`src/rtl/gemv_scheduler.sv`:
```
// gemv_scheduler: round-robin arbiter sharing one GEMV engine between
// NUM_REQ requesters. Latches the winner's dimensions, pulses the engine
// start, guards the run with a watchdog and returns a done/err pulse.
module gemv_scheduler #(
  parameter int NUM_REQ = 4,
  parameter int DIM_W   = 8,
  parameter int TIMEOUT = 4096
) (
  input  logic                     clk,
  input  logic                     rst,
  input  logic [NUM_REQ-1:0]       req,
  input  logic [NUM_REQ*DIM_W-1:0] req_rows,
  input  logic [NUM_REQ*DIM_W-1:0] req_cols,
  output logic [NUM_REQ-1:0]       grant,
  output logic [NUM_REQ-1:0]       req_done,
  output logic [NUM_REQ-1:0]       req_err,
  output logic                     eng_start,
  output logic [DIM_W-1:0]         eng_rows,
  output logic [DIM_W-1:0]         eng_cols,
  output logic                     eng_abort,
  input  logic                     eng_done,
  output logic                     busy
);

  localparam int ID_W = (NUM_REQ > 1) ? $clog2(NUM_REQ) : 1;
  localparam int WD_W = $clog2(TIMEOUT);
  localparam int unsigned NR = NUM_REQ;

  typedef enum logic [1:0] {S_IDLE, S_START, S_WAIT, S_RESP} state_t;

  state_t          state, state_nx;
  logic [ID_W-1:0] id_q;
  logic [ID_W-1:0] rr_ptr;
  logic [ID_W-1:0] win_id;
  logic            win_vld;
  logic [WD_W-1:0] wdog;
  logic            res_ok, res_ok_nx;
  logic            dim_zero;

  assign busy     = (state != S_IDLE);
  // Grant follows the latched winner for the whole job; zero in IDLE.
  assign grant    = busy ? (NUM_REQ'(1) << id_q) : '0;
  assign dim_zero = (eng_rows == '0) || (eng_cols == '0);

  // Round-robin pick: first pending request scanning upward from rr_ptr.
  always_comb begin
    logic [ID_W-1:0] idx;
    idx     = '0;
    win_vld = 1'b0;
    win_id  = '0;
    for (int unsigned k = 0; k < NR; k++) begin
      idx = ID_W'((32'(rr_ptr) + k) % NR);
      if (!win_vld && req[idx]) begin
        win_vld = 1'b1;
        win_id  = idx;
      end
    end
  end

  // State register.
  always_ff @(posedge clk) begin
    if (rst) state <= S_IDLE;
    else     state <= state_nx;
  end

  // Next-state and pulse outputs; eng_done outside WAIT is ignored.
  always_comb begin
    state_nx  = state;
    res_ok_nx = res_ok;
    eng_start = 1'b0;
    eng_abort = 1'b0;
    req_done  = '0;
    req_err   = '0;
    case (state)
      S_IDLE: begin
        if (win_vld) state_nx = S_START;
      end
      S_START: begin
        if (dim_zero) begin
          state_nx  = S_RESP;
          res_ok_nx = 1'b1;
        end else begin
          eng_start = 1'b1;
          state_nx  = S_WAIT;
        end
      end
      S_WAIT: begin
        if (eng_done) begin
          state_nx  = S_RESP;
          res_ok_nx = 1'b1;
        end else if (wdog == WD_W'(TIMEOUT - 1)) begin
          eng_abort = 1'b1;
          state_nx  = S_RESP;
          res_ok_nx = 1'b0;
        end
      end
      S_RESP: begin
        if (res_ok) req_done = grant;
        else        req_err  = grant;
        state_nx = S_IDLE;
      end
      default: state_nx = S_IDLE;
    endcase
  end

  // Job context: winner id, latched dimensions, watchdog, rotation pointer.
  always_ff @(posedge clk) begin
    if (rst) begin
      id_q     <= '0;
      rr_ptr   <= '0;
      wdog     <= '0;
      res_ok   <= 1'b0;
      eng_rows <= '0;
      eng_cols <= '0;
    end else begin
      res_ok <= res_ok_nx;
      case (state)
        S_IDLE: begin
          if (win_vld) begin
            id_q     <= win_id;
            eng_rows <= req_rows[win_id*DIM_W +: DIM_W];
            eng_cols <= req_cols[win_id*DIM_W +: DIM_W];
          end
        end
        S_START: wdog <= '0;
        S_WAIT:  wdog <= wdog + 1'b1;
        S_RESP:  rr_ptr <= (id_q == ID_W'(NUM_REQ - 1)) ? '0 : id_q + 1'b1;
        default: ;
      endcase
    end
  end

endmodule

```
`config.mk`:
```
export PLATFORM = asap7
export DESIGN_NAME = gemv_scheduler
export DESIGN_NICKNAME = d
export VERILOG_FILES = /design/src/rtl/gemv_scheduler.sv
export SDC_FILE = /design/constraint.sdc
export NUM_CORES = 1
export LEC_CHECK = 0
export BUFFER_PORTS_ARGS = -buffer_cell BUFx2_ASAP7_75t_R
export CAP_MARGIN = 10
export CORE_UTILIZATION = 46
export CORNER = TC
export DETAILED_ROUTE_END_ITERATION = 8
export PLACE_DENSITY = 0.78
export SETUP_SLACK_MARGIN = 2.0
export SLEW_MARGIN = 20
export SYNTH_ARGS = -nofsm -noshare
export SYNTH_HDL_FRONTEND = slang
export SYNTH_SLANG_ARGS = --single-unit
```
`constraint.sdc`:
```
# times in ps, capacitances in fF
create_clock -name clk -period 270 [get_ports clk]
set_clock_uncertainty 20 [all_clocks]
set_input_delay 54 -clock clk [delete_from_list [all_inputs] [get_ports clk]]
set_output_delay 54 -clock clk [all_outputs]
set_load 2 [all_outputs]
```
==> impl_metrics.json, run 1 <==
{
  "finalWorstPathRequiredPeriod_ps": 350.7,
  "synth_comb_area_leader": "simple AND/OR/NAND/NOR gates",
  "m4_length_um": 115,
  "power_density_nw_per_um2": 19750,
  "drt-m2-wl_um": 330,
  "postCtsHoldBufs": 0,
  "cts.sinks": 35,
  "synth_nets": 377,
  "synth-simple-area-share_pct": 33.57,
  "ir_drop_mv": 5.667,
  "synth-compound-area-share_pct": 27.08,
  "ys_types": 35,
  "gp_congestion": 0.5640,
  "area_delta_synth_final_pct": 50.14,
  "drv_cap": 0,
  "synthAdderAreaFrac_pct": 0,
  "syn_area_um2": 35.27,
  "place_area_um2": 48.06,
  "fp.dieH_um": 10.76,
  "wl_m3_um": 470,
  "final_area_um2": 52.95,
  "power.total_mw": 1.046,
  "worst_pin_slew_ps": 103.7,
  "hold_viol": 0,
  "ant_nets": 0,
  "fin_util_pct": 70.50,
  "min_period_over_period_pct": 129.9,
  "setup_slack_ps": -80.72,
  "critPathMaxFanout": 2,
  "slew_viol_final": 0,
  "path_clk_slew_ps": 35,
  "failed_checks": "setup timing",
  "cts_max_level": 2,
  "nets": 542,
  "finalSetupViolCount": 37,
  "clk_latency_ps": 53,
  "via_count": 3621,
  "io-pin-count": 102,
  "core_area_um2": 75.12,
  "routed_via_density": 6.756,
  "r2r-start": "rr_ptr[1]",
  "drt_pre_antenna_iters": 3,
  "drt-initial-drc-count": 114,
  "cts-root-buf": "BUFx2",
  "drc": 0,
  "critPathLaunch": "wdog[0]",
  "detail_route.wl_per_cell_um": 1.800,
  "critPathKind": "register to primary output",
  "leakage_nw": 53.34,
  "grt_pass1_vias": 3449,
  "grt_max_degree": 19,
  "syn_inst": 306,
  "cts_tree": "done",
  "num-fill-cells": 371,
  "die_w_um": 10.76,
  "die-area_um2": 115.7,
  "grt_pass1_wl_mm": 1.514,
  "hp-start": "req_rows[22]",
  "track_usage_pct": 10.04,
  "worstPathRequired_ps": 196,
  "max_freq_mhz": 2851,
  "clockBufferDepth": 2,
  "synth_warnings": 1,
  "place_ws_ps": -38.83,
  "status": "finished with violations",
  "relSlewSlack_pct": 67.59,
  "start_util_pct": 46.95,
  "dp_hpwl_um": 715.8,
  "ys_seq_area_share_pct": 28.94,
  "cts-buffers-inserted": 5,
  "endpoint_kind": "primary output",
  "drive_above_1_share_pct": 58.69,
  "yosys.area_share.xor_xnor_pct": 0.9095,
  "ys_ff_latch": 35,
  "antenna_cells": 0,
  "cp.arrival_ps": 277,
  "syn_area_per_cell_um2": 0.1153,
  "grt_overflow": 0,
  "wirelength_um": 965,
  "portBuffers": 101,
  "start_kind": "register",
  "rows": 32,
  "hold_path.class": "primary input to register",
  "fin_tns_setup_ps": -1309,
  "rsz0062_at_grt": "true"
}
flip-flops by register name, indices dropped and copies added (netlist names):
register  cells
rr_ptr        2
id_q          2
eng_rows      8
wdog         12
eng_cols      8
state         2
res_ok        1
synth_stat cells, drive strengths merged:
library cell / count / area, um^2
AO32: 3 / 0.3499
AND2: 32 / 2.799
AO211: 1 / 0.2333
XNOR2: 2 / 0.3208
AO221: 1 / 0.1458
OR3: 11 / 0.9769
BUF: 19 / 1.531
AO222: 8 / 1.400
OAI21: 1 / 0.1166
OA21: 12 / 1.225
INV: 41 / 1.823
OA22: 1 / 0.1458
AO21: 30 / 2.639
AOI21: 6 / 0.6998
NAND3: 1 / 0.1604
NAND2: 11 / 1.021
AND3: 16 / 1.414
OR5: 2 / 0.2333
DFFHQN: 35 / 10.21
AOI221: 1 / 0.2041
OR4: 22 / 2.245
AND5: 2 / 0.2333
NOR3: 1 / 0.2916
OA211: 19 / 2.216
NOR2: 20 / 1.750
AND4: 7 / 0.7144
AOI211: 1 / 0.1750
cells in the final DEF, fill, tap and decap left out, types with 2 or more instances in the layout:
| cell | Yosys | final |
|---|---|---|
| AND2x2 | 32 | 30 |
| AND2x4 | 0 | 2 |
| AND3x1 | 15 | 12 |
| AND3x4 | 0 | 4 |
| AND4x1 | 7 | 7 |
| AND5x1 | 2 | 2 |
| AO21x1 | 29 | 29 |
| AO222x2 | 8 | 8 |
| AO32x1 | 3 | 3 |
| AOI21x1 | 6 | 6 |
| BUFx2 | 15 | 94 |
| BUFx3 | 2 | 63 |
| BUFx4f | 1 | 2 |
| BUFx6f | 1 | 24 |
| DFFHQNx1 | 35 | 35 |
| INVx1 | 39 | 36 |
| INVx2 | 2 | 5 |
| NAND2x1 | 10 | 7 |
| NAND2x2 | 1 | 5 |
| NOR2x1 | 20 | 19 |
| OA211x2 | 19 | 19 |
| OA21x2 | 12 | 12 |
| OR3x1 | 10 | 10 |
| OR4x1 | 22 | 22 |
| OR5x1 | 2 | 2 |
| XNOR2x2 | 2 | 2 |
area by class of cell:
type / count / area, um^2 / share of cell area [%]
Sequential cell: 35 / 10.21 / 19.27
Tap cell: 64 / 1.866 / 3.524
Inverter: 41 / 1.866 / 3.524
Timing Repair Buffer: 176 / 15.69 / 29.63
Clock buffer: 8 / 0.6707 / 1.267
Multi-Input combinational cell: 212 / 22.66 / 42.79
routing by layer:
metal / track usage, % / part of all wire (%)
M2: 20.79 / 34
M6: 0 / 0
M7: 0 / 0
M5: 3.354 / 5.1
M4: 4.268 / 12
M3: 20.52 / 49
where the power goes:
| group | switching, mW | internal [mW] |
|---|---|---|
| Sequential | 0.0397 | 0.229 |
| Combinational | 0.294 | 0.396 |
| Clock | 0.0516 | 0.0359 |
timing repair:
item	in CTS	in global routing
setup buffers	12	14
setup endpoints to repair	37	41
cloned	1	3
pin swaps	25	14
resized for setup	47	12
hold endpoints to repair	0	0
worst paths after layout:
path                                     to  slack (ps)  cells after the start
worst max-delay path              eng_abort         -81                      5
worst min-delay path            eng_rows[6]          20                      3
worst max register to register  eng_rows[0]         -49                      8
worst min register to register      wdog[9]          59                      2
worst max-delay path, cell delays in order (launching register included):
cell      delay (ps)
DFFHQNx1          59
OR4x1             47
OR4x1             44
OR4x1             43
INVx1             11
BUFx3             19
through the flow:
| stage | instances | hold WS [ps] |
|---|---|---|
| finish | 536 | 20.36 |
| global route | 536 | 17.53 |
| CTS | 523 | 20.04 |
| detailed placement | 502 | 53.77 |
| global placement | 502 | 52.27 |
| floorplan | 306 | 49.58 |
cell families after synthesis:
kind of cell,after synthesis
buf+inv,60
xor+xnor,2
simple gates,125
compound gates,84
flops,35
Power figures use the tool's default switching activity.
==> run 2: changes to the inputs <==
--- a/config.mk
+++ b/config.mk
@@ -5,7 +5,7 @@
 export SDC_FILE = /design/constraint.sdc
 export NUM_CORES = 1
 export LEC_CHECK = 0
-export BUFFER_PORTS_ARGS = -buffer_cell BUFx2_ASAP7_75t_R
+export BUFFER_PORTS_ARGS = -buffer_cell BUFx4_ASAP7_75t_R
 export CAP_MARGIN = 10
 export CORE_UTILIZATION = 46
 export CORNER = TC
==> run 2 against run 1 <==
  * Design area increased by 2.9%
  * Via count fell by 4.6%
  * Sequential power hardly changed
  * Sequential share of layout area down 0.52 points
  * Flip-flop and latch count did not move
  * Routed wire length decreased by 0.73%
  * The run still ends with setup timing unresolved
  * Maximum frequency barely moved
  * Largest cell class unchanged
  * Non-clock buffer count fell by 9
  * Count of clock-buffer cells in the layout unchanged
==> impl_metrics.json, run 2 (same netlist as run 1, synthesis figures left out) <==
{
  "dp_hpwl_um": 738.5,
  "num-fill-cells": 386,
  "status": "finished with violations",
  "drt_pre_antenna_iters": 2,
  "clk_latency_ps": 52,
  "fp.dieH_um": 10.76,
  "portBuffers": 101,
  "path_clk_slew_ps": 33,
  "cp.arrival_ps": 277,
  "hold_path.class": "primary input to register",
  "cts-root-buf": "BUFx2",
  "postCtsHoldBufs": 0,
  "final_common_cell": "BUFx4",
  "cts_max_level": 2,
  "track_usage_pct": 10.06,
  "place_area_um2": 50.91,
  "layout.cells.non_filler": 526,
  "wirelength_um": 958,
  "grt_max_degree": 19,
  "max_freq_mhz": 2853,
  "critPathMaxStageDelay_ps": 59,
  "cts-buffers-inserted": 5,
  "layout_common_cells": "BUFx4 (86), BUFx3 (45), INVx1 (37)",
  "largest_reg_flops": 12,
  "grt_pass1_vias": 3403,
  "grt-busiest-layer": "M2",
  "use_m3_pct": 19.34,
  "hold_viol": 0,
  "slew_viol_final": 0,
  "cts_tree": "done",
  "path_cells": "OR4x1 > OR4x1 > OR4x1 > INVx1 > BUFx4f",
  "rows": 32,
  "finalWorstPathRequiredPeriod_ps": 350.5,
  "detail_route.wl_per_cell_um": 1.821,
  "worst_pin_slew_ps": 92.52,
  "reg_top3": "wdog x12, eng_cols x8, eng_rows x8",
  "ant_nets": 0,
  "drc": 0,
  "cts.sinks": 35,
  "worstPathRequired_ps": 196,
  "finalSetupViolCount": 37,
  "die-area_um2": 115.7,
  "nets": 532,
  "start_util_pct": 46.95,
  "start_kind": "register",
  "wl_m3_um": 462,
  "clockBufferDepth": 2,
  "path_common_cell": "OR4x1",
  "endpoint_kind": "primary output",
  "m4_length_um": 109,
  "power_density_nw_per_um2": 18680,
  "relSlewSlack_pct": 71.09,
  "antenna_cells": 0,
  "top_register": "wdog",
  "critPathMaxFanout": 2,
  "drt-initial-drc-count": 134,
  "min_period_over_period_pct": 129.8,
  "die_w_um": 10.76,
  "drt-m2-wl_um": 331,
  "rsz0062_at_grt": "true",
  "final_area_um2": 54.51,
  "dp_cells": 501,
  "ir_drop_mv": 5.219,
  "m2_usage_pct": 21.76,
  "failed_checks": "setup timing",
  "fin_hold_ws_ps": 26.59,
  "crit_slowest_cell": "DFFHQNx1",
  "place_ws_ps": -45.83,
  "via_count": 3454,
  "gp_congestion": 0.5464,
  "grt_pass1_wl_mm": 1.500,
  "routed_via_density": 6.567,
  "io-pin-count": 102,
  "grt_overflow": 0,
  "leakage_nw": 57.11,
  "setup_slack_ps": -80.53,
  "use_m4_pct": 4.699,
  "drv_cap": 0,
  "area_delta_synth_final_pct": 54.57,
  "core_area_um2": 75.12,
  "drive_above_1_share_pct": 57.36,
  "fin_util_pct": 72.57,
  "power.total_mw": 1.019,
  "critPathKind": "register to primary output",
  "fin_tns_setup_ps": -1495
}
## run 2: cell types whose count changed in the layout (fill, tap and decap cells not counted), sizes merged
| cell | before | now |
|---|---|---|
| BUF | 184 | 175 |
| NAND2 | 12 | 11 |
## run 2: repair_timing
item / 4_1_cts / 5_1_grt
pin swaps: 26 / 17
setup buffers: 8 / 9
resized for setup: 27 / 17
setup endpoints to repair: 37 / 39
## run 2: power breakdown
| part | leakage [nW] | switching (mW) | internal, mW |
|---|---|---|---|
| clock network | 0.682 | 0.0529 | 0.0359 |
| registers | 7.87 | 0.0368 | 0.230 |
| logic | 48.6 | 0.277 | 0.386 |
| total | 57.1 | 0.367 | 0.652 |
## run 2: critical path: cells and delay by family (launching register included)
family,cells,cell delay (ps)
simple gates,3,133
flops,1,59
buf+inv,2,32
## run 2: routing by layer
layer / part of all wire [%] / vias to the layer above
M5: 5.5 / 0
M7: 0 / -
M4: 11 / 59
M2: 35 / 1760
M1: - / 1405
M3: 48 / 230
M6: 0 / 0
## run 2: final cells by class
type | instances | area [um^2] | share of cell area [%]
multi-input cells | 211 | 22.28 | 40.87
repair buffers | 167 | 17.61 | 32.31
flip-flops and latches | 35 | 10.22 | 18.75
inverters | 41 | 1.866 | 3.423
well taps | 64 | 1.866 | 3.423
clock buffers | 8 | 0.6707 | 1.230
## run 2: final timing paths
| check | startpoint | end | slack, ps | cells past startpoint |
|---|---|---|---|---|
| hold / removal | req_rows[22] | eng_rows[6] | 27 | 3 |
| setup reg to reg | rr_ptr[1] | eng_rows[7] | -49 | 8 |
| hold reg to reg | wdog[10] | wdog[10] | 60 | 2 |
| setup / recovery | wdog[3] | eng_abort | -81 | 5 |
==> run 3: changes to the inputs <==
--- a/config.mk
+++ b/config.mk
@@ -16,3 +16,4 @@
 export SYNTH_ARGS = -nofsm -noshare
 export SYNTH_HDL_FRONTEND = slang
 export SYNTH_SLANG_ARGS = --single-unit
+export TNS_END_PERCENT = 30
==> run 3 against run 2 <==
  * The flow still finishes with violations (setup timing)
  * Sequential power barely moved
  * Total power rose by 1.2%
  * Clock power about the same
  * Die area unchanged
  * Non-clock buffer count up 3
  * First-iteration DRC count fell by 19%
  * Critical path type unchanged
==> impl_metrics.json, run 3 (same netlist as run 1, synthesis figures left out) <==
{
  "rr_worst_depth": 10,
  "min_period_over_period_pct": 132.3,
  "worstHoldPathCells": 3,
  "top_register": "wdog",
  "ant_nets": 0,
  "core_area_um2": 75.12,
  "grt_pass1_wl_mm": 1.510,
  "power_density_nw_per_um2": 18790,
  "relSlewSlack_pct": 75.59,
  "detail_route.wl_per_cell_um": 1.760,
  "drive_above_1_share_pct": 57.20,
  "fin_tns_setup_ps": -1427,
  "cts_tree": "done",
  "status": "finished with violations",
  "drt_pre_antenna_iters": 3,
  "drc": 0,
  "finalSetupViolCount": 38,
  "largest_reg_flops": 12,
  "grt_pass1_vias": 3455,
  "wirelength_um": 931,
  "layout_common_cells": "BUFx4 (85), BUFx3 (49), INVx1 (37)",
  "cts_max_level": 2,
  "antenna_cells": 0,
  "critPathMaxFanout": 2,
  "rsz0062_at_grt": "true",
  "clockBufferDepth": 2,
  "cp.arrival_ps": 283,
  "hold_path.class": "primary input to register",
  "slew_viol_final": 0,
  "path_clk_slew_ps": 34,
  "cts.sinks": 35,
  "max_freq_mhz": 2799,
  "final_area_um2": 54.89,
  "die_w_um": 10.76,
  "fp.dieH_um": 10.76,
  "cts-root-buf": "BUFx2",
  "clk_latency_ps": 53,
  "place_area_um2": 51.42,
  "drt-initial-drc-count": 109,
  "via_count": 3496,
  "setup_slack_ps": -87.26,
  "die-area_um2": 115.7,
  "failed_checks": "setup timing",
  "routed_via_density": 6.609,
  "area_delta_synth_final_pct": 55.64,
  "start_kind": "register",
  "nets": 535,
  "reg_top3": "wdog x12, eng_cols x8, eng_rows x8",
  "ir_drop_mv": 5.883,
  "critPathKind": "register to primary output",
  "dp_hpwl_um": 732.2,
  "cts-buffers-inserted": 5,
  "track_usage_pct": 10.22,
  "grt_overflow": 0,
  "drv_cap": 0,
  "worst_pin_slew_ps": 78.13,
  "finalWorstPathRequiredPeriod_ps": 357.3,
  "final_common_cell": "BUFx4",
  "rows": 32,
  "leakage_nw": 58.22,
  "gp_congestion": 0.5390,
  "postCtsHoldBufs": 0,
  "num-fill-cells": 390,
  "hold_viol": 0,
  "grt_max_degree": 19,
  "endpoint_kind": "primary output",
  "worstPathRequired_ps": 196,
  "portBuffers": 101,
  "io-pin-count": 102,
  "start_util_pct": 46.95
}
[run 3: cell count changes in the layout (fill, tap and decap cells not counted), sizes merged]
| cell | before | now |
|---|---|---|
| BUF | 175 | 178 |
[run 3: final cells by class]
class / count / area [um^2] / share of cell area, %
inverters: 41 / 1.852 / 3.373
clock buffers: 8 / 0.6707 / 1.222
flip-flops and latches: 35 / 10.21 / 18.59
well taps: 64 / 1.866 / 3.400
multi-input cells: 211 / 22.35 / 40.72
repair buffers: 170 / 17.95 / 32.70
[run 3: power by group]
part,internal [mW],switching [mW]
Combinational,0.398,0.278
Sequential,0.229,0.0381
Clock,0.0358,0.0526
Total,0.663,0.368
[run 3: through the flow]
stage | total power [mW] | util (%) | hold slack, ps | std cells | worst slack, ps
finish | 1.031 | 73.08 | 26.62 | 529 | -87.26
global route | 1.064 | 73.08 | 23.30 | 529 | -97.57
CTS | 1.010 | 72.24 | 26.34 | 524 | -82.99
detailed placement | 0.8734 | 68.46 | 53.37 | 505 | -48.41
global placement | 0.8692 | 68.46 | 52.09 | 505 | -45.29
floorplan | 0.6324 | - | 49.58 | 306 | -33.07
[run 3: worst paths after layout]
| kind | start | to | slack [ps] |
|---|---|---|---|
| setup / recovery | wdog[1] | eng_abort | -87 |
| hold / removal | req_rows[22] | eng_rows[6] | 27 |
| setup reg to reg | state[0] | eng_rows[1] | -51 |
| hold reg to reg | wdog[8] | wdog[8] | 60 |
[run 3: worst max-delay path, stage by stage (launching register included)]
cell,delay (ps)
DFFHQNx1,62
OR4x1,47
OR4x1,45
OR4x1,43
INVx1,13
BUFx4f,19
[run 3: timing repair]
item | 4_1_cts | 5_1_grt
cloned | 0 | 0
setup buffers | 11 | 5
endpoints found under the setup margin | 37 | 43
pin swaps | 28 | 14
gates resized for setup | 37 | 6
[run 3: metal layers]
layer / GRT usage, % / wire length [um] / vias to the layer above
M7: 0 / 0 / -
M6: 0 / 0 / 0
M5: 4.622 / 63 / 0
M4: 4.878 / 104 / 71
M3: 20.39 / 448 / 232
M2: 20.18 / 314 / 1782
M1: - / - / 1411
